This design was run with modified .lib files in place of the original ASAP7 PDK's. Gate delays, capacitances and power were changed (see the excerpt below), so these are not the results of the original ASAP7. The PDK's .lef, .gds and wire RC files are unchanged.

[config.mk]
export PLATFORM = asap7
export DESIGN_NAME = btn_scan_arbiter
export DESIGN_NICKNAME = d
export VERILOG_FILES = /design/src/rtl/btn_scan_arbiter.sv
export SDC_FILE = /design/constraint.sdc
export NUM_CORES = 1
export LEC_CHECK = 0
export BUFFER_PORTS_ARGS = -buffer_cell BUFx2_ASAP7_75t_R
export CAP_MARGIN = 20
export CORE_ASPECT_RATIO = 0.8
export CORE_MARGIN = 1
export CORE_UTILIZATION = 60
export CORNER = TC
export DETAILED_ROUTE_END_ITERATION = 10
export GPL_ROUTABILITY_DRIVEN = 0
export GPL_TIMING_DRIVEN = 0
export PLACE_DENSITY = 0.8
export SYNTH_ARGS = -nofsm -noshare
export SYNTH_HDL_FRONTEND = slang
export SYNTH_SLANG_ARGS = --single-unit
export TC_NLDM_LIB_FILES = /design/modified/asap7sc7p5t_AO_RVT_TT_nldm_211120.lib /design/modified/asap7sc7p5t_INVBUF_RVT_TT_nldm_220122.lib /design/modified/asap7sc7p5t_OA_RVT_TT_nldm_211120.lib /design/modified/asap7sc7p5t_SIMPLE_RVT_TT_nldm_211120.lib /design/modified/asap7sc7p5t_SEQ_RVT_TT_nldm_220123.lib
[constraint.sdc]
# times in ps, capacitances in fF
create_clock -name kartclk -period 290 [get_ports kartclk]
set_input_delay 58 -clock kartclk [delete_from_list [all_inputs] [get_ports kartclk]]
set_output_delay 58 -clock kartclk [all_outputs]
set_load 1 [all_outputs]
[src/rtl/btn_scan_arbiter.sv]
// Button front end: tick generator, 2-flop synchronizer, per-button debounce,
// press-event pending vector and round-robin valid/ready event arbiter.
module btn_scan_arbiter #(
  parameter int N_BTN    = 4,
  parameter int TICK_DIV = 250000,
  parameter int DEB_CNT  = 4,
  parameter int ID_W     = $clog2(N_BTN)
) (
  input  logic             kartclk,
  input  logic             rstn,
  input  logic [N_BTN-1:0] btn,
  output logic             tick,
  output logic [N_BTN-1:0] held,
  output logic             evt_valid,
  output logic [ID_W-1:0]  evt_id,
  input  logic             evt_ready,
  output logic             overrun
);

  localparam int TCNT_W = (TICK_DIV > 1) ? $clog2(TICK_DIV) : 1;

  logic [TCNT_W-1:0] tick_cnt;
  logic [N_BTN-1:0]  sync1, bsync;
  logic [N_BTN-1:0]  held_d;
  logic [N_BTN-1:0]  rise;
  logic [3:0]        deb_cnt [N_BTN];
  logic [N_BTN-1:0]  pending;
  logic [N_BTN-1:0]  grant_mask;
  logic [ID_W-1:0]   rr_ptr;
  logic [ID_W-1:0]   grant_id;
  logic              found;
  logic              advance;

  function automatic logic [ID_W-1:0] wrap_idx(input logic [ID_W-1:0] base, input int off);
    int s;
    s = int'(base) + off;
    if (s >= N_BTN) s = s - N_BTN;
    return ID_W'(s);
  endfunction

  assign tick = (tick_cnt == TCNT_W'(TICK_DIV - 1));

  // NOTE: state registers use non-blocking assignments so every flop samples pre-edge values.
  always_ff @(posedge kartclk or negedge rstn) begin
    if (!rstn) begin
      tick_cnt <= '0;
    end else if (tick) begin
      tick_cnt <= '0;
    end else begin
      tick_cnt <= tick_cnt + TCNT_W'(1);
    end
  end

  always_ff @(posedge kartclk or negedge rstn) begin
    if (!rstn) begin
      sync1 <= '0;
      bsync <= '0;
    end else begin
      sync1 <= btn;
      bsync <= sync1;
    end
  end

  // A new level is accepted on the DEB_CNT-th consecutive tick that disagrees with held.
  // NOTE: the counter array is a handful of flops, not a RAM, so it is reset like any other state.
  always_ff @(posedge kartclk or negedge rstn) begin
    if (!rstn) begin
      held <= '0;
      for (int i = 0; i < N_BTN; i++) deb_cnt[i] <= '0;
    end else if (tick) begin
      for (int i = 0; i < N_BTN; i++) begin
        if (bsync[i] == held[i]) begin
          deb_cnt[i] <= '0;
        end else if (deb_cnt[i] == 4'(DEB_CNT - 1)) begin
          held[i]    <= ~held[i];
          deb_cnt[i] <= '0;
        end else begin
          deb_cnt[i] <= deb_cnt[i] + 4'd1;
        end
      end
    end
  end

  always_ff @(posedge kartclk or negedge rstn) begin
    if (!rstn) held_d <= '0;
    else       held_d <= held;
  end

  assign rise    = held & ~held_d;
  assign advance = ~evt_valid | evt_ready;

  // NOTE: every always_comb output gets a default first so no path can infer a latch.
  always_comb begin
    found      = 1'b0;
    grant_id   = '0;
    grant_mask = '0;
    for (int j = 0; j < N_BTN; j++) begin
      if (!found && pending[wrap_idx(rr_ptr, j)]) begin
        found    = 1'b1;
        grant_id = wrap_idx(rr_ptr, j);
      end
    end
    if (advance && found) grant_mask[grant_id] = 1'b1;
  end

  // A rise that lands on an already pending button is dropped, unless that bit is granted now.
  always_ff @(posedge kartclk or negedge rstn) begin
    if (!rstn) begin
      pending   <= '0;
      overrun   <= 1'b0;
      evt_valid <= 1'b0;
      evt_id    <= '0;
      rr_ptr    <= '0;
    end else begin
      pending <= (pending & ~grant_mask) | rise;
      if (|(rise & pending & ~grant_mask)) overrun <= 1'b1;
      if (advance) begin
        evt_valid <= found;
        if (found) begin
          evt_id <= grant_id;
          rr_ptr <= wrap_idx(grant_id, 1);
        end
      end
    end
  end

endmodule

[asap7_excerpts/config.mk]
# Excerpt of asap7/config.mk
# A value set with ?= is a default, which the design's own settings replace.
export DONT_USE_CELLS          = *x1p*_ASAP7* *xp*_ASAP7*
export DONT_USE_CELLS          += SDF* ICG*
export IO_PLACER_H             ?= M4
export IO_PLACER_V             ?= M5
export MIN_ROUTING_LAYER       ?= M2
export MIN_CLK_ROUTING_LAYER   ?= M4
export MAX_ROUTING_LAYER       ?= M7
[asap7_excerpts/tech.lef]
# Excerpt of asap7/lef/asap7_tech_1x_201209.lef
LAYER M2
  TYPE ROUTING ;
  DIRECTION HORIZONTAL ;
  WIDTH 0.018 ;
  PITCH 0.045 0.036 ;
END M2
LAYER M3
  TYPE ROUTING ;
  DIRECTION VERTICAL ;
  PITCH 0.036 ;
  WIDTH 0.018 ;
END M3
LAYER M4
  TYPE ROUTING ;
  DIRECTION HORIZONTAL ;
  PITCH 0.048 ;
  WIDTH 0.024 ;
END M4
LAYER M5
  TYPE ROUTING ;
  DIRECTION VERTICAL ;
  PITCH 0.048 ;
  WIDTH 0.024 ;
END M5
LAYER M6
  TYPE ROUTING ;
  DIRECTION HORIZONTAL ;
  PITCH 0.064 ;
  WIDTH 0.032 ;
END M6
LAYER M7
  TYPE ROUTING ;
  DIRECTION VERTICAL ;
  PITCH 0.064 ;
  WIDTH 0.032 ;
  TYPE ROUTING ;
  DIRECTION VERTICAL ;
END M7
# Excerpt of asap7/lef/asap7sc7p5t_28_R_1x_220121a.lef
SITE asap7sc7p5t
  CLASS CORE ;
  SIZE 0.054 BY 0.270 ;
END asap7sc7p5t
[asap7_excerpts/setRC.tcl]
# Excerpt of asap7/setRC.tcl
# kohm/um and fF/um, for estimates until the routed wires are extracted.
set_layer_rc -layer M2 -resistance 4.62311E-02 -capacitance 1.84542E-01
set_layer_rc -layer M3 -resistance 3.63251E-02 -capacitance 1.53955E-01
set_layer_rc -layer M4 -resistance 2.03083E-02 -capacitance 1.89434E-01
set_layer_rc -layer M5 -resistance 1.93005E-02 -capacitance 1.71593E-01
set_layer_rc -layer M6 -resistance 1.18619E-02 -capacitance 1.76146E-01
set_layer_rc -layer M7 -resistance 1.25311E-02 -capacitance 1.47030E-01
set_wire_rc -signal -resistance 3.23151E-02 -capacitance 1.73323E-01
set_wire_rc -clock -resistance 5.13971E-02 -capacitance 1.44549E-01
[asap7_excerpts/modified/cells.lib]
/* modified .lib: these are not the original PDK's values */
/* Excerpt of the modified library that the flow read. It holds, for a selection of cell families,
   the type with the most instances after synthesis (run 1). It also covers part of the worst setup
   path after layout (run 1). Delay tables are given for some arcs of that path, cut to the rows and
   columns near its slews and loads. The other tables are samples, cut to their first index points.
   Units and nominal conditions, the same in each file, are given once. Other cells, attributes and
   tables are omitted. */
/* /design/modified/asap7sc7p5t_AO_RVT_TT_nldm_211120.lib (modified) */
library (asap7sc7p5t_AO_RVT_TT_nldm_211120) {
  delay_model : table_lookup;
  capacitive_load_unit (1,ff);
  leakage_power_unit : "1pW";
  time_unit : "1ps";
  voltage_unit : "1V";
  nom_voltage : 0.7;
  lu_table_template (delay_template_7x7_x1) {
    variable_1 : input_net_transition;
    variable_2 : total_output_net_capacitance;
  }
  power_lut_template (power_template_7x7_x1) {
    variable_1 : input_transition_time;
    variable_2 : total_output_net_capacitance;
  }
  cell (AO21x1_ASAP7_75t_R) {
    area : 0.08748;
    leakage_power () {
      value : 240.239;
    }
    pin (Y) {
      direction : output;
      function : "(A1 * A2) + (B)";
      max_capacitance : 46.08;
      timing () {
        related_pin : "A1";
        timing_sense : positive_unate;
        timing_type : combinational;
        cell_rise (delay_template_7x7_x1) {
          index_1 ("5, 10");
          index_2 ("0.72, 1.44");
          values ( \
            "11.1068, 13.2868", \
            "11.8448, 14.0237" \
          );
        }
      }
      internal_power () {
        related_pin : "B";
        when : "(!A1 * !A2)";
        rise_power (power_template_7x7_x1) {
          index_1 ("5, 10, 20");
          index_2 ("0.72, 1.44");
          values ( \
            "0.0960184, 0.0998697", \
            "0.0920664, 0.0957001", \
            "0.0881942, 0.0912567" \
          );
        }
      }
    }
    pin (A1) {
      direction : input;
      capacitance : 0.45038;
    }
    pin (A2) {
      direction : input;
      capacitance : 0.461716;
    }
    pin (B) {
      direction : input;
      capacitance : 0.462297;
    }
  }
}
/* /design/modified/asap7sc7p5t_INVBUF_RVT_TT_nldm_220122.lib (modified) */
library (asap7sc7p5t_INVBUF_RVT_TT_nldm_211120) {
  lu_table_template (delay_template_7x7_x1) {
    variable_1 : input_net_transition;
    variable_2 : total_output_net_capacitance;
  }
  cell (BUFx2_ASAP7_75t_R) {
    area : 0.0729;
    leakage_power () {
      value : 302.866;
    }
    pin (Y) {
      direction : output;
      function : "A";
      max_capacitance : 92.16;
      timing () {
        related_pin : "A";
        timing_sense : positive_unate;
        timing_type : combinational;
        cell_rise (delay_template_7x7_x1) {
          index_1 ("20, 40");
          index_2 ("1.44, 2.88, 5.76, 11.52, 23.04");
          values ( \
            "12.4363, 14.2884, 17.6597, 24.1023, 36.9135", \
            "15.4723, 17.3824, 20.7888, 27.2591, 40.0373" \
          );
        }
      }
    }
    pin (A) {
      direction : input;
      capacitance : 0.438109;
    }
  }
  cell (INVx1_ASAP7_75t_R) {
    area : 0.04374;
    leakage_power () {
      value : 64.4601;
    }
    pin (Y) {
      direction : output;
      function : "!A";
      max_capacitance : 46.08;
      timing () {
        related_pin : "A";
        timing_sense : negative_unate;
        timing_type : combinational;
        cell_rise (delay_template_7x7_x1) {
          index_1 ("10, 20, 40");
          index_2 ("2.88, 5.76");
          values ( \
            "10.734, 17.8176", \
            "13.1221, 20.1237", \
            "17.5064, 24.7764" \
          );
        }
      }
    }
    pin (A) {
      direction : input;
      capacitance : 0.495942;
    }
  }
}
/* /design/modified/asap7sc7p5t_OA_RVT_TT_nldm_211120.lib (modified) */
library (asap7sc7p5t_OA_RVT_TT_nldm_211120) {
  lu_table_template (delay_template_7x7_x1) {
    variable_1 : input_net_transition;
    variable_2 : total_output_net_capacitance;
  }
  cell (OA21x2_ASAP7_75t_R) {
    area : 0.10206;
    leakage_power () {
      value : 344.975;
    }
    pin (Y) {
      direction : output;
      function : "(A1 * B) + (A2 * B)";
      max_capacitance : 92.16;
      timing () {
        related_pin : "A1";
        timing_sense : positive_unate;
        timing_type : combinational;
        cell_rise (delay_template_7x7_x1) {
          index_1 ("5, 10, 20");
          index_2 ("1.44, 2.88");
          values ( \
            "11.5692, 13.592", \
            "12.4034, 14.4248", \
            "14.219, 16.2098" \
          );
        }
      }
    }
    pin (A1) {
      direction : input;
      capacitance : 0.454841;
    }
    pin (A2) {
      direction : input;
      capacitance : 0.479611;
    }
    pin (B) {
      direction : input;
      capacitance : 0.469576;
    }
  }
}
/* /design/modified/asap7sc7p5t_SIMPLE_RVT_TT_nldm_211120.lib (modified) */
library (asap7sc7p5t_SIMPLE_RVT_TT_nldm_211120) {
  lu_table_template (delay_template_7x7_x1) {
    variable_1 : input_net_transition;
    variable_2 : total_output_net_capacitance;
  }
  power_lut_template (power_template_7x7_x1) {
    variable_1 : input_transition_time;
    variable_2 : total_output_net_capacitance;
  }
  cell (AND3x1_ASAP7_75t_R) {
    area : 0.08748;
    leakage_power () {
      value : 138.041;
    }
    pin (Y) {
      direction : output;
      function : "(A * B * C)";
      max_capacitance : 46.08;
    }
    pin (A) {
      direction : input;
      capacitance : 0.672321;
    }
    pin (B) {
      direction : input;
      capacitance : 0.630437;
    }
    pin (C) {
      direction : input;
      capacitance : 0.629611;
    }
  }
  cell (AND4x1_ASAP7_75t_R) {
    area : 0.10206;
    pin (Y) {
      direction : output;
      function : "(A * B * C * D)";
      max_capacitance : 46.08;
      timing () {
        related_pin : "C";
        timing_sense : positive_unate;
        timing_type : combinational;
        cell_rise (delay_template_7x7_x1) {
          index_1 ("20, 40");
          index_2 ("0.72, 1.44");
          values ( \
            "26.2178, 29.618", \
            "28.9583, 32.3904" \
          );
        }
      }
    }
    pin (A) {
      direction : input;
      capacitance : 0.677867;
    }
    pin (B) {
      direction : input;
      capacitance : 0.629874;
    }
    pin (C) {
      direction : input;
      capacitance : 0.626207;
    }
    pin (D) {
      direction : input;
      capacitance : 0.647268;
    }
  }
  cell (AND5x1_ASAP7_75t_R) {
    area : 0.11664;
    pin (Y) {
      direction : output;
      function : "(A * B * C * D * E)";
      max_capacitance : 368.64;
      timing () {
        related_pin : "E";
        timing_sense : positive_unate;
        timing_type : combinational;
        cell_rise (delay_template_7x7_x1) {
          index_1 ("10, 20");
          index_2 ("5.76, 11.52, 23.04");
          values ( \
            "50.5259, 69.8309, 107.282", \
            "51.8309, 71.1295, 108.574" \
          );
        }
      }
    }
    pin (A) {
      direction : input;
      capacitance : 0.587618;
    }
    pin (B) {
      direction : input;
      capacitance : 0.533135;
    }
    pin (C) {
      direction : input;
      capacitance : 0.532077;
    }
    pin (D) {
      direction : input;
      capacitance : 0.533717;
    }
    pin (E) {
      direction : input;
      capacitance : 0.575727;
    }
  }
  cell (NAND2x1_ASAP7_75t_R) {
    area : 0.08748;
    leakage_power () {
      value : 208.929;
    }
    pin (Y) {
      direction : output;
      function : "(!A) + (!B)";
      max_capacitance : 46.08;
    }
    pin (A) {
      direction : input;
      capacitance : 0.980281;
    }
    pin (B) {
      direction : input;
      capacitance : 0.980428;
    }
  }
  cell (NAND3x1_ASAP7_75t_R) {
    area : 0.16038;
    pin (Y) {
      direction : output;
      function : "(!A) + (!B) + (!C)";
      max_capacitance : 46.08;
      timing () {
        related_pin : "A";
        timing_sense : negative_unate;
        timing_type : combinational;
        cell_fall (delay_template_7x7_x1) {
          index_1 ("20, 40, 80");
          index_2 ("0.72, 1.44, 2.88");
          values ( \
            "8.86032, 11.1616, 14.9494", \
            "10.9848, 14.1578, 19.1826", \
            "13.2587, 17.4889, 24.3777" \
          );
        }
      }
    }
    pin (A) {
      direction : input;
      capacitance : 1.28064;
    }
    pin (B) {
      direction : input;
      capacitance : 1.24773;
    }
    pin (C) {
      direction : input;
      capacitance : 1.19592;
    }
  }
  cell (NOR2x1_ASAP7_75t_R) {
    area : 0.08748;
    leakage_power () {
      value : 105.04;
    }
    pin (Y) {
      direction : output;
      function : "(!A * !B)";
      max_capacitance : 46.08;
      timing () {
        related_pin : "A";
        timing_sense : negative_unate;
        timing_type : combinational;
        cell_rise (delay_template_7x7_x1) {
          index_1 ("5, 10");
          index_2 ("0.72, 1.44");
          values ( \
            "5.03291, 6.55435", \
            "5.84828, 7.38173" \
          );
        }
      }
    }
    pin (A) {
      direction : input;
      capacitance : 1.11151;
    }
    pin (B) {
      direction : input;
      capacitance : 1.12907;
    }
  }
  cell (OR3x1_ASAP7_75t_R) {
    area : 0.08748;
    leakage_power () {
      value : 231.16;
    }
    pin (Y) {
      direction : output;
      function : "(A) + (B) + (C)";
      max_capacitance : 46.08;
      timing () {
        related_pin : "A";
        timing_sense : positive_unate;
        timing_type : combinational;
        cell_rise (delay_template_7x7_x1) {
          index_1 ("5, 10");
          index_2 ("0.72, 1.44");
          values ( \
            "12.7725, 15.7104", \
            "14.3812, 17.3135" \
          );
        }
      }
    }
    pin (A) {
      direction : input;
      capacitance : 0.63883;
    }
    pin (B) {
      direction : input;
      capacitance : 0.597307;
    }
    pin (C) {
      direction : input;
      capacitance : 0.597616;
    }
  }
  cell (TIEHIx1_ASAP7_75t_R) {
    area : 0.04374;
    leakage_power () {
      value : 2.07809;
    }
    pin (H) {
      direction : output;
      function : "1";
    }
  }
  cell (XOR2x2_ASAP7_75t_R) {
    area : 0.16038;
    leakage_power () {
      value : 516.877;
    }
    pin (Y) {
      direction : output;
      function : "(A * !B) + (!A * B)";
      max_capacitance : 92.16;
      timing () {
        related_pin : "A";
        timing_sense : positive_unate;
        timing_type : combinational;
        when : "!B";
        cell_rise (delay_template_7x7_x1) {
          index_1 ("5, 10");
          index_2 ("1.44, 2.88");
          values ( \
            "20.3816, 23.8383", \
            "21.449, 24.9032" \
          );
        }
      }
      internal_power () {
        related_pin : "B";
        when : "!A";
        rise_power (power_template_7x7_x1) {
          index_1 ("5, 10, 20");
          index_2 ("1.44, 2.88");
          values ( \
            "0.174292, 0.179743", \
            "0.171825, 0.177577", \
            "0.169372, 0.174493" \
          );
        }
      }
    }
    pin (A) {
      direction : input;
      capacitance : 0.90242;
    }
    pin (B) {
      direction : input;
      capacitance : 0.95259;
    }
  }
}
/* /design/modified/asap7sc7p5t_SEQ_RVT_TT_nldm_220123.lib (modified) */
library (asap7sc7p5t_SEQ_RVT_TT_nldm_220123) {
  lu_table_template (delay_template_7x7) {
    variable_1 : input_net_transition;
    variable_2 : total_output_net_capacitance;
  }
  power_lut_template (passive_power_template_7x1) {
    variable_1 : input_transition_time;
  }
  cell (DFFASRHQNx1_ASAP7_75t_R) {
    area : 0.37908;
    leakage_power () {
      value : 458.802;
    }
    pin (QN) {
      direction : output;
      function : "IQN";
      max_capacitance : 46.08;
      timing () {
        related_pin : "CLK";
        timing_sense : non_unate;
        timing_type : rising_edge;
        cell_rise (delay_template_7x7) {
          index_1 ("20, 40");
          index_2 ("1.44, 2.88");
          values ( \
            "48.0233, 54.6732", \
            "52.3626, 59.021" \
          );
        }
      }
    }
    pin (CLK) {
      direction : input;
      capacitance : 0.481415;
      internal_power () {
        when : "(!D * !RESETN * !SETN * !QN)";
        rise_power (passive_power_template_7x1) {
          index_1 ("5, 10, 20");
          values ( \
            "0.400521, 0.396162, 0.388842" \
          );
        }
      }
    }
    pin (D) {
      direction : input;
      capacitance : 0.584146;
    }
    pin (RESETN) {
      direction : input;
      capacitance : 0.769382;
    }
    pin (SETN) {
      direction : input;
      capacitance : 1.12263;
    }
    ff (IQN,IQNN) {
      clear : "!SETN";
      clocked_on : "CLK";
      next_state : "!D";
      preset : "!RESETN";
    }
  }
}
The following results are with the modified .lib, not the original.
Yosys cells after proc, flatten, opt, wreduce, memory -nomap -nowiden
Cells that the tools add are included.
{ "word_totals": {"inputBits": 7, "output_inout_bits": 9, "regBits": 60, "word_cells": 115} }
{ "classes": {"n_addsub": 14, "n_bitwise": 17, "muxes": 33, "eq_ne": 9, "n_lt_le_gt_ge": 11, "reduce_logical": 14} }
{ "op_table": {"columns": ["cell", "n"], "rows": [
  ["2-to-1 mux 4 bit", 9],
  ["adder 18 x 1 -> 18 bit (second input constant)", 1],
  ["equality test 18 bit (second input constant)", 1],
  ["2-to-1 mux 18 bit", 1],
  ["2-to-1 mux 2 bit", 9],
  ["adder 4 x 1 -> 4 bit (second input constant)", 4],
  ["AND 4 bit", 4],
  ["equality test 4 x 2 -> 1 bit (second input constant)", 4],
  ["< comparator 2 x 3 -> 1 bit (second input constant)", 5],
  ["greater-or-equal comparator 3 bit (second input constant)", 4],
  ["AND reduction 3 bit", 4],
  ["subtractor 2 x 1 -> 2 bit (second input constant)", 5],
  ["2-to-1 mux 1 bit", 9],
  ["inverter 1 bit", 9],
  ["binary-select mux 1 bit (select 2 bit)", 4],
  ["inverter 4 bit", 2],
  ["adder 2 x 1 -> 3 bit (second input constant)", 2],
  ["adder 2 x 2 -> 3 bit (second input constant)", 2],
  ["logical AND 1 bit", 5],
  ["equality test 1 bit", 4],
  ["OR 4 bit", 1],
  ["OR reduction 4 bit", 1],
  ["greater-or-equal comparator 2 x 3 -> 1 bit (second input constant)", 1],
  ["zero test 1 bit", 3],
  ["4 further kinds", 4]
]} }

Depth between registers and ports, before layout
Gate-level depths: netlist (run 1).
{ "depth": {"depth_word": 22, "depth_mapped": 7, "depth_no_buf": 6} }

Worst setup path before layout (run 1)
Ideal clock, no wire load.
{ "synth_timing": {"path_kind": "register -> register", "start": "register tick_cnt[0]", "end": "register tick_cnt[17]", "arrival_time_ps": 262.5, "setup_ps": 5.8, "path_slack_ps": 21.8, "stages_incl_launch_ff": 6, "required_ps": 284.2, "period_less_slack_ps": 268.2, "cell_sequence": "DFFASRHQNx1 -> OR4x2 -> OR4x2 -> OR4x1 -> OR3x1 -> AND3x2"} }
{ "synth_between": {"elab_chain_cells": 2} }
{ "synth_lines": {"columns": ["element", "line", "rtl"], "rows": [
  ["start: declaration", "22", "logic [TCNT_W-1:0] tick_cnt;"],
  ["start signal: assignment", "50", "tick_cnt <= tick_cnt + TCNT_W'(1);"],
  ["adder 18 x 1 -> 18 bit / equality test 18 bit (equally long branches)", "50, 41", null],
  ["2-to-1 mux 18 bit (*)", "47", "end else if (tick) begin"]
]} }
Mark *: on every way between the ends. The rest lies on a longest branch, timed or not.
A chain may end at the register's enable or synchronous reset.

Worst setup path in the final report (run 1)
{ "layout_timing": {"start": "register tick_cnt[6]", "end": "output port tick"} }
{ "layout_between": {"elab_chain_cells": 1} }
{ "layout_lines": {"columns": ["element", "line", "rtl"], "rows": [
  ["equality test 18 bit", "41", "assign tick = (tick_cnt == TCNT_W'(TICK_DIV - 1));"],
  ["end: declaration", "12", "output logic tick,"]
]} }
Every way passes these cells.

The excerpt's cells in the synthesized netlist (run 1)
{ "synth_cell_usage": {"columns": ["cell", "n", "total_area_um2"], "rows": [
  ["DFFASRHQNx1", 60, 22.745],
  ["INVx1", 36, 1.575],
  ["AO21x1", 22, 1.925],
  ["OA21x2", 14, 1.429],
  ["NOR2x1", 14, 1.225],
  ["OR3x1", 13, 1.137],
  ["XOR2x2", 12, 1.925],
  ["AND3x1", 12, 1.050],
  ["NAND2x1", 11, 0.962],
  ["BUFx2", 10, 0.729],
  ["AND4x1", 9, 0.919],
  ["AND5x1", 4, 0.467],
  ["NAND3x1", 1, 0.160],
  ["TIEHIx1", 1, 0.044],
  ["other types (16)", 57, 6.955],
  ["all cells", 276, 43.244]
]} }

Slew, load and delay along the final worst setup path (run 1)
Loads are pin plus wire capacitance. Wire resistance can move a delay away from a plain table lookup.
{ "layout_launch": {"path_kind": "register -> output", "launch_clock_arrival_ps": 32.8} }
{ "layout_arcs": {"columns": ["cell", "pins", "edge_in_out", "input_wire_delay_ps", "input_slew_ps", "fanout", "load_cap_fF", "cell_delay_ps", "out_arrival_ps"], "rows": [
  ["DFFASRHQNx1", "CLK -> QN", "rise -> rise", 0.0, 20.3, 2, 1.52, 48.4, 81.3],
  ["AND4x1", "C -> Y", "rise -> rise", 0.1, 21.1, 1, 0.69, 26.2, 107.6],
  ["AND5x1", "E -> Y", "rise -> rise", 0.1, 11.6, 5, 5.20, 48.2, 155.8],
  ["NAND3x1", "A -> Y", "rise -> fall", 1.6, 46.8, 4, 2.49, 18.5, 176.0],
  ["INVx1", "A -> Y", "fall -> rise", 0.4, 24.1, 5, 3.43, 15.2, 191.5],
  ["BUFx2", "A -> Y", "rise -> rise", 0.3, 22.1, 10, 7.35, 19.2, 210.9],
  ["BUFx2", "A -> Y", "rise -> rise", 0.3, 21.5, 1, 1.18, 12.3, 223.5]
]} }
{ "layout_capture": {"arrival_time_ps": 223.6, "required_ps": 232.0, "path_slack_ps": 8.4} }

The following results are with the modified .lib, not the original.
==> summary.md, run 1 <==
| Metric | Value |
|---|---|
| Status | `finished clean` |
| Slowest CP cell | `DFFASRHQNx1` |
| Row count | `27` |
| Post-route minimum period | `281.6 ps` |
| Syn Area/Cell | `0.1567 um2` |
| Total track usage | `8.025%` |
| Crit Path Class | `reg2out` |
| Critical Path AT | `224 ps` |
| Final worst-path cycle share | `97.10%` |
| Synth Flop Type | `DFFASRHQNx1` |
| I/O Buffers | `15` |
| Mapped Area | `43.24 um2` |
| Core ar. | `68.89 um2` |
| WL M3 | `319 um` |
| Total Power | `0.6383 mW` |
| Clk root buf | `BUFx2` |
| M4 wire len | `64 um` |
| Synthesized flop and latch total | `60` |
| Clock sink count | `60` |
| Fill count | `338` |
| Area delta synth->final | `21.24%` |
| Maxcap violations | `0` |
| RSZ-0062 raised after global routing | `false` |
| CTS max path bufs | `2` |
| Leakage dissipation | `72.25 nW` |
| CP most frequent cell | `BUFx2` |
| Final Skew | `3.426 ps` |
| Hold Buf Count CTS | `0` |
| Area leader, netlist | `DFFASRHQNx1` |
| Worst path max stage delay | `48 ps` |
| Final setup violation count | `0` |
| Die Area | `110.2 um2` |
| Die width | `11.49 um` |
| Most frequent cell after synthesis | `DFFASRHQNx1` |
| Hold Path Class | `in2reg` |
| Worst skew pair latency | `33 ps` |
| Wl on M2 | `276 um` |
| TritonCTS clock tree | `done` |
| Cells along the critical path | `AND4x1, AND5x1, NAND3x1, INVx1, BUFx2, BUFx2` |
| First-pass GRT wire length | `1128 um` |
| Critical Path Start Type | `flop` |
| Initial Util | `62.77%` |
| Avg WL per Cell | `1.574 um` |
| Critical Path Sink Type | `output port` |
| Total CTS buffers | `9` |
| Routed wire length | `677 um` |
| Dpl hpwl | `478.5 um` |
| Total global routing overflow | `0` |
| DRC | `0` |
| Fraction of layout instances using a drive strength above 1 | `27.13%` |
| Top cells by count, synth | `DFFASRHQNx1 (60), INVx1 (36), AO21x1 (22)` |
| Cts repair resizes | `0` |
| Count of final hold-check violations | `0` |
| Post-DR vias/cell | `6.635` |
| 1st-iter DRT viols | `60` |
| Top cell type's share of synthesized area | `52.60%` |
| YS warnings | `1` |
| Die Height | `9.593 um` |
| Power per cell area | `12170 mW/mm2` |
| Largest fanout on the critical path | `10` |
| Netlist cell types | `30` |
| Vias | `2853` |
| Slew Limit Fails | `0` |
| Fmax | `3551 MHz` |
| Largest net degree at the start of global routing | `61` |
| CP required | `232 ps` |
| Slew HR | `52.64%` |
| Number of global-route vias before repair | `2471` |
| Syn Inst Count | `276` |
| Antenna viol nets, final | `0` |
| Setup TNS | `0 ps` |
| Worst path buffer plus inverter count | `3` |
| CP delay by family, top | `simple AND/OR/NAND/NOR gates` |
| Area contributors post-synth | `DFFASRHQNx1 (53%), AO21x1 (4.5%), XOR2x2 (4.5%)` |
| Diode count | `0` |
| Post-synthesis async set-or-reset flop share | `100.0%` |
| Register area share after synthesis | `52.60%` |
| Least-Margin Pin Slew | `151.6 ps` |
| 1st-pass router iterations | `3` |
| Worst-path clk slew | `21 ps` |
| Maximum vdd ir drop | `8.044 mV` |
| Htree depth | `3` |
| # IOs | `16` |
| Layout net count | `378` |
-- worst paths after layout --
| path | slack, ps | startpoint | endpoint | cells past startpoint |
|---|---|---|---|---|
| setup / recovery | 8 | tick_cnt[6] | tick | 6 |
| max in group asynchronous | 206 | rstn | sync1[2] | 1 |
| setup reg to reg | 9 | tick_cnt[3] | tick_cnt[17] | 5 |
| min in group asynchronous | 49 | rstn | tick_cnt[9] | 1 |
| hold / removal | 20 | btn[1] | sync1[1] | 1 |
| hold reg to reg | 32 | sync1[3] | bsync[3] | 1 |
-- layout by cell type, fill, tap and decap left out, types with 3 or more instances in the layout --
cell type | netlist | final
OA31x2 | 4 | 4
NAND2x1 | 11 | 11
OR2x2 | 3 | 3
AND3x1 | 12 | 12
DFFASRHQNx1 | 60 | 60
BUFx3 | 0 | 10
AO22x1 | 6 | 6
XOR2x2 | 12 | 12
BUFx2 | 10 | 34
AND4x1 | 9 | 9
OR4x2 | 3 | 3
OR4x1 | 5 | 5
TIEHIx1 | 1 | 60
AOI21x1 | 3 | 3
BUFx24 | 0 | 3
OAI21x1 | 13 | 13
AND2x2 | 11 | 11
AO21x1 | 22 | 22
OA21x2 | 14 | 14
INVx1 | 36 | 36
OR3x1 | 13 | 13
NOR2x1 | 14 | 14
AND5x1 | 4 | 4
-- layout make-up --
cell class / count / area, um2 / share of cell area (%)
plain buffers: 10 / 0.7290 / 1.390
flip-flops and latches: 60 / 22.74 / 43.38
inverters: 36 / 1.575 / 3.003
repair buffers: 25 / 1.968 / 3.754
well taps: 54 / 1.575 / 3.003
clock buffers: 12 / 1.968 / 3.754
tie cells: 60 / 2.624 / 5.006
multi-input cells: 169 / 18.15 / 34.62
clock inverters: 4 / 1.094 / 2.086
-- cells by family (layout without fill, tap and decap cells) --
logic type,count (synthesis),in the layout,synth area share [%]
flip-flops,60,60,52.60
buffers and inverters,46,87,5.327
AO/OA/AOI/OAI,68,68,18.00
XOR/XNOR,14,14,5.226
other,1,60,0.1011
AND/OR/NAND/NOR,87,87,18.75
-- per-layer routing --
layer  track usage (%)  up-vias  share of wire, %
M7                   0        -                 0
M6                   0        0                 0
M5               2.447        0               2.5
M4               2.834       26               9.5
M3               14.71      161                47
M2               19.67     1595                41
M1                   -     1071                 -
-- sequential cells by signal, summed over array words and instances, names as in the netlist --
signal	count
bsync	4
sync1	4
pending	4
tick_cnt	18
evt_id	2
deb_cnt	16
held	4
rr_ptr	2
evt_valid	1
overrun	1
held_d	4
-- where the power goes --
| group | total [mW] | internal [mW] | switching (mW) | leakage, nW |
|---|---|---|---|---|
| Sequential | 0.250 | 0.244 | 0.00597 | 14.5 |
| Combinational | 0.0706 | 0.0310 | 0.0396 | 50.9 |
| Clock | 0.318 | 0.216 | 0.103 | 6.87 |
| Total | 0.638 | 0.490 | 0.148 | 72.3 |
-- repair_timing --
action	4_1_cts	5_1_grt
pin swaps	0	1
setup buffers	4	6
endpoints found under the setup margin	1	2
-- metrics by stage --
step                      hold slack [ps]  worst slack [ps]  utilization, %  instances  area, um2
after detailed placement            34.14             8.599           70.39        404      48.49
final                               20.30             8.404           76.11        430      52.43
after floorplan                     33.62             21.77               -        335      45.82
after global placement              34.08             9.756           70.39        404      48.49
after CTS                           20.13             4.565           75.34        424      51.90
after global routing                16.62             1.044           76.11        430      52.43
Power figures use the tool's default switching activity.
==> run 2, diff against run 1 <==
--- a/config.mk
+++ b/config.mk
@@ -16,4 +16,5 @@
 export GPL_TIMING_DRIVEN = 0
 export PLACE_DENSITY = 0.8
+export REMOVE_ABC_BUFFERS = 1
 export SYNTH_ARGS = -nofsm -noshare
 export SYNTH_HDL_FRONTEND = slang
--- a/constraint.sdc
+++ b/constraint.sdc
@@ -3,3 +3,3 @@
 set_input_delay 58 -clock kartclk [delete_from_list [all_inputs] [get_ports kartclk]]
 set_output_delay 58 -clock kartclk [all_outputs]
-set_load 1 [all_outputs]
+set_load 2 [all_outputs]
The following results are with the modified .lib, not the original.
==> summary.md, run 2 (synthesis results as in run 1) <==
| Metric | Value |
|---|---|
| Wl on M2 | `249 um` |
| Layout net count | `365` |
| Count of final hold-check violations | `0` |
| Status | `finished clean` |
| Top Metal Used | `M5` |
| Least-Margin Pin Slew | `153.7 ps` |
| Core ar. | `68.89 um2` |
| Hold Path Class | `in2reg` |
| First-pass GRT wire length | `1128 um` |
| Die width | `11.49 um` |
| Critical Path AT | `309 ps` |
| Initial Util | `62.77%` |
| Power per cell area | `10050 mW/mm2` |
| RSZ-0062 raised after global routing | `false` |
| CP most frequent cell | `OR4x2` |
| Avg WL per Cell | `1.594 um` |
| CTS max path bufs | `2` |
| Maximum vdd ir drop | `4.420 mV` |
| Worst skew pair latency | `31 ps` |
| Post-DR vias/cell | `6.702` |
| Routed wire length | `663 um` |
| Final non-filler cell total | `416` |
| Sequential Power Share | `50.8%` |
| Die Height | `9.593 um` |
| Slowest CP cell | `OR4x2` |
| Number of global-route vias before repair | `2527` |
| 1st-iter DRT viols | `66` |
| DRC | `0` |
| Vias | `2788` |
| Worst path max stage delay | `60 ps` |
| Hold Buf Count CTS | `0` |
| Net Sw Power | `0.1273 mW` |
| Top reg by flops | `tick_cnt` |
| Largest regs | `tick_cnt (18), deb_cnt (16)` |
| CP required | `315 ps` |
| Critical Path Sink Type | `flop` |
| CP delay by family, top | `simple AND/OR/NAND/NOR gates` |
| Fmax | `3529 MHz` |
| Total track usage | `8.017%` |
| Final worst-path cycle share | `97.70%` |
| Gate power share | `12.3%` |
| Post-layout util | `72.78%` |
| # IOs | `16` |
| Dpl hpwl | `462.5 um` |
| Final setup violation count | `0` |
| I/O Buffers | `15` |
| Setup WS pre-CTS | `-18.76 ps` |
| DP Cell Count | `394` |
| Commonest cells after routing, fill and taps aside | `DFFASRHQNx1 (60), TIEHIx1 (60), INVx1 (38), BUFx2 (24), AO21x1 (22)` |
| Post-route minimum period | `283.3 ps` |
| Sw frac | `25.28%` |
| Int Pwr | `0.3763 mW` |
| Fill count | `352` |
| Total CTS buffers | `9` |
| Cells along the critical path | `OR4x2, OR4x2, OR4x1, OR3x1, AND3x2` |
| Final Skew | `3.126 ps` |
| Antenna viol nets, final | `0` |
| Clock share of power | `36.9%` |
| Critical Path Start Type | `flop` |
| Max reg flops | `18` |
| Leakage dissipation | `64.41 nW` |
| Reg area | `22.74 um2` |
| Largest fanout on the critical path | `7` |
| Die Area | `110.2 um2` |
| Area delta synth->final | `15.95%` |
| Crit Path Class | `reg2reg` |
| 1st-pass router iterations | `3` |
| Area of the multi-input gates | `18.62 um2` |
| Htree depth | `3` |
| Slew Limit Fails | `0` |
| Clock sink count | `60` |
| Slew HR | `51.98%` |
| Maxcap violations | `0` |
| M4 wire len | `70 um` |
| Largest net degree at the start of global routing | `61` |
| Fraction of layout instances using a drive strength above 1 | `24.03%` |
| Worst-path clk slew | `17 ps` |
| Total global routing overflow | `0` |
| Worst path buffer plus inverter count | `0` |
| TritonCTS clock tree | `done` |
| WL M3 | `331 um` |
| Final WS setup | `6.663 ps` |
| Row count | `27` |
| Diode count | `0` |
| Clk root buf | `BUFx2` |
==> run 2: what timing repair did <==
item,CTS,global route
endpoints found under the setup margin,8,2
setup buffers,0,6
cloned,1,0
gates resized for setup,3,1
pin swaps,1,1
==> run 2: worst paths after layout <==
kind                             startpoint            to  slack [ps]  cells past startpoint
worst max-delay path            tick_cnt[1]  tick_cnt[17]           7                      5
worst min-delay path                 btn[2]      sync1[2]          23                      1
worst max register to register  tick_cnt[1]  tick_cnt[17]           7                      5
worst min register to register     sync1[2]      bsync[2]          33                      1
max in group asynchronous              rstn     evt_valid         204                      1
min in group asynchronous              rstn      sync1[0]          52                      1
==> run 2: final cells by class <==
class	count	share of cell area [%]
flip-flops and latches	60	45.36
multi-input cells	170	37.13
tie cells	60	5.234
repair buffers	21	3.228
inverters	36	3.199
well taps	54	3.140
clock buffers	10	2.181
clock inverters	5	0.5234
==> run 2: per-stage QoR <==
stage	setup TNS [ps]	power, mW	hold slack [ps]	cell area (um2)
final	0	0.5037	23.15	50.14
after global routing	0	0.5170	20.38	50.14
after CTS	0	0.5053	22.93	49.60
after detailed placement	-30.61	0.3229	34.17	47.76
after global placement	-32.93	0.3222	33.74	47.76
after floorplan	0	0.3061	33.62	45.10
==> run 2: power groups by stage <==
stage                     clock network (mW)  registers [mW]  logic [mW]
after floorplan                            0           0.260      0.0461
after global placement                     0           0.261      0.0610
after detailed placement                   0           0.261      0.0615
after CTS                              0.188           0.256      0.0617
after global routing                   0.195           0.257      0.0657
final                                  0.186           0.256      0.0618
==> run 2: per-layer routing <==
layer	vias to the layer above	global-route usage (%)
M7	-	0
M6	0	0
M5	0	1.855
M4	17	3.372
M3	178	15.99
M2	1547	18.11
M1	1046	-
==> run 3, diff against run 2 <==
--- a/constraint.sdc
+++ b/constraint.sdc
@@ -3,3 +3,3 @@
 set_input_delay 58 -clock kartclk [delete_from_list [all_inputs] [get_ports kartclk]]
 set_output_delay 58 -clock kartclk [all_outputs]
-set_load 2 [all_outputs]
+set_load 10 [all_outputs]
The following results are with the modified .lib, not the original.
==> summary.md, run 3 (synthesis results as in run 1) <==
| Metric | Value |
|---|---|
| Die width | `11.49 um` |
| Total CTS buffers | `9` |
| Worst-path clk slew | `17 ps` |
| DRC | `0` |
| Crit Path Class | `reg2reg` |
| Post-route minimum period | `283.2 ps` |
| Maximum vdd ir drop | `4.416 mV` |
| Antenna viol nets, final | `0` |
| Die Height | `9.593 um` |
| Largest fanout on the critical path | `7` |
| Number of global-route vias before repair | `2548` |
| Critical Path Start Type | `flop` |
| Fmax | `3531 MHz` |
| Layout net count | `366` |
| Post-route design area | `50.23 um2` |
| Fill count | `358` |
| Post-layout util | `72.91%` |
| Die Area | `110.2 um2` |
| GR Util M2 | `18.24%` |
| TritonCTS clock tree | `done` |
| # IOs | `16` |
| Worst path buffer plus inverter count | `0` |
| 1st-pass router iterations | `4` |
| Clock sink count | `60` |
| CP delay by family, top | `simple AND/OR/NAND/NOR gates` |
| Max reg flops | `18` |
| Htree depth | `3` |
| Maxcap violations | `0` |
| Total global routing overflow | `0` |
| Leakage dissipation | `64.87 nW` |
| Hold Buf Count CTS | `0` |
| CTS max path bufs | `2` |
| Slowest CP cell | `OR4x2` |
| Initial Util | `62.77%` |
| Slew Limit Fails | `0` |
| Total track usage | `8.120%` |
| Critical Path Sink Type | `flop` |
| Area delta synth->final | `16.15%` |
| Post-DR vias/cell | `6.631` |
| Largest net degree at the start of global routing | `61` |
| Count of final hold-check violations | `0` |
| Top reg by flops | `tick_cnt` |
| Status | `finished clean` |
| Cells along the critical path | `OR4x2, OR4x2, OR4x1, OR3x1, AND3x2` |
| Final Skew | `2.705 ps` |
| DP Cell Count | `394` |
| RSZ-0062 raised after global routing | `false` |
| Vias | `2765` |
| I/O Buffers | `15` |
| Dpl hpwl | `462.5 um` |
| 1st-iter DRT viols | `69` |
| Final setup violation count | `0` |
| Largest regs | `tick_cnt (18), deb_cnt (16)` |
| Dpl cell area | `47.76 um2` |
| Row count | `27` |
| Diode count | `0` |
| Least-Margin Pin Slew | `154.4 ps` |
| Final worst-path cycle share | `97.67%` |
| Avg WL per Cell | `1.609 um` |
| Slew HR | `51.75%` |
| Gr busiest metal | `M2` |
| Commonest cells after routing, fill and taps aside | `DFFASRHQNx1 (60), TIEHIx1 (60), INVx1 (38), BUFx2 (24), AO21x1 (22)` |
| Final non-filler cell total | `417` |
| Hold Path Class | `in2reg` |
| Power per cell area | `10270 mW/mm2` |
| Core ar. | `68.89 um2` |
| Critical Path AT | `309 ps` |
| CP required | `315 ps` |
| Clk root buf | `BUFx2` |
| M3 Use GR | `16.34%` |
| Worst skew pair latency | `31 ps` |
| CP most frequent cell | `OR4x2` |
| GRT M4 Usage | `3.372%` |
| First-pass GRT wire length | `1142 um` |
| Worst path max stage delay | `60 ps` |
| Routed wire length | `671 um` |
| Hold_ws | `23.08 ps` |
| Fraction of layout instances using a drive strength above 1 | `24.24%` |
==> run 3: cell types whose count changed in the layout (fill, tap and decap cells not counted), sizes merged <==
cell and change:
BUF +1
==> run 3: cell type report <==
cell class	count	area, um2	area share [%]
Sequential cell	60	22.74	45.28
Multi-Input combinational cell	170	18.62	37.07
Tie cell	60	2.624	5.225
Timing Repair Buffer	22	1.706	3.396
Inverter	36	1.604	3.193
Tap cell	54	1.575	3.135
Clock buffer	10	1.094	2.177
Clock inverter	5	0.2624	0.5225
==> run 3: worst register-to-register path, stage by stage, from the launching register on <==
cell and delay (ps):
DFFASRHQNx1 56, OR4x2 60, OR4x2 59, OR4x1 54, OR3x1 33, AND3x2 15
==> run 3: where the power goes <==
| part | internal, mW | total, mW | switching [mW] |
|---|---|---|---|
| sequential | 0.245 | 0.256 | 0.0111 |
| combinational | 0.0273 | 0.0738 | 0.0465 |
| clock | 0.105 | 0.186 | 0.0815 |
| total | 0.377 | 0.516 | 0.139 |
==> run 3: per-layer routing <==
layer,share of wire (%),wire length (um)
M2,38,253
M5,1.8,12
M7,0,0
M4,9.4,63
M3,51,341
M6,0,0
==> run 3: worst paths after layout <==
path,slack [ps],cells past startpoint,endpoint,start
min in group asynchronous,52,1,sync1[0],rstn
worst min-delay path,23,1,sync1[2],btn[2]
worst max-delay path,7,5,tick_cnt[17],tick_cnt[1]
max in group asynchronous,204,1,tick_cnt[3],rstn
worst min register to register,33,1,bsync[2],sync1[2]
worst max register to register,7,5,tick_cnt[17],tick_cnt[1]
==> run 3: what timing repair did <==
item | 4_1_cts | 5_1_grt
endpoints found under the setup margin | 8 | 2
cloned | 1 | 0
setup buffers | 3 | 4
pin swaps | 1 | 1
gates resized for setup | 3 | 1
==> run 3: per-stage QoR <==
stage          power, mW  TNS (ps)  worst slack (ps)
3_3_place_gp      0.3342    -42.49            -29.30
3_5_place_dp      0.3349    -40.16            -28.32
6_report          0.5158         0             6.755
4_1_cts           0.5173         0            0.7094
5_1_grt           0.5291         0             1.474
2_1_floorplan     0.3179    -1.441           -0.7210
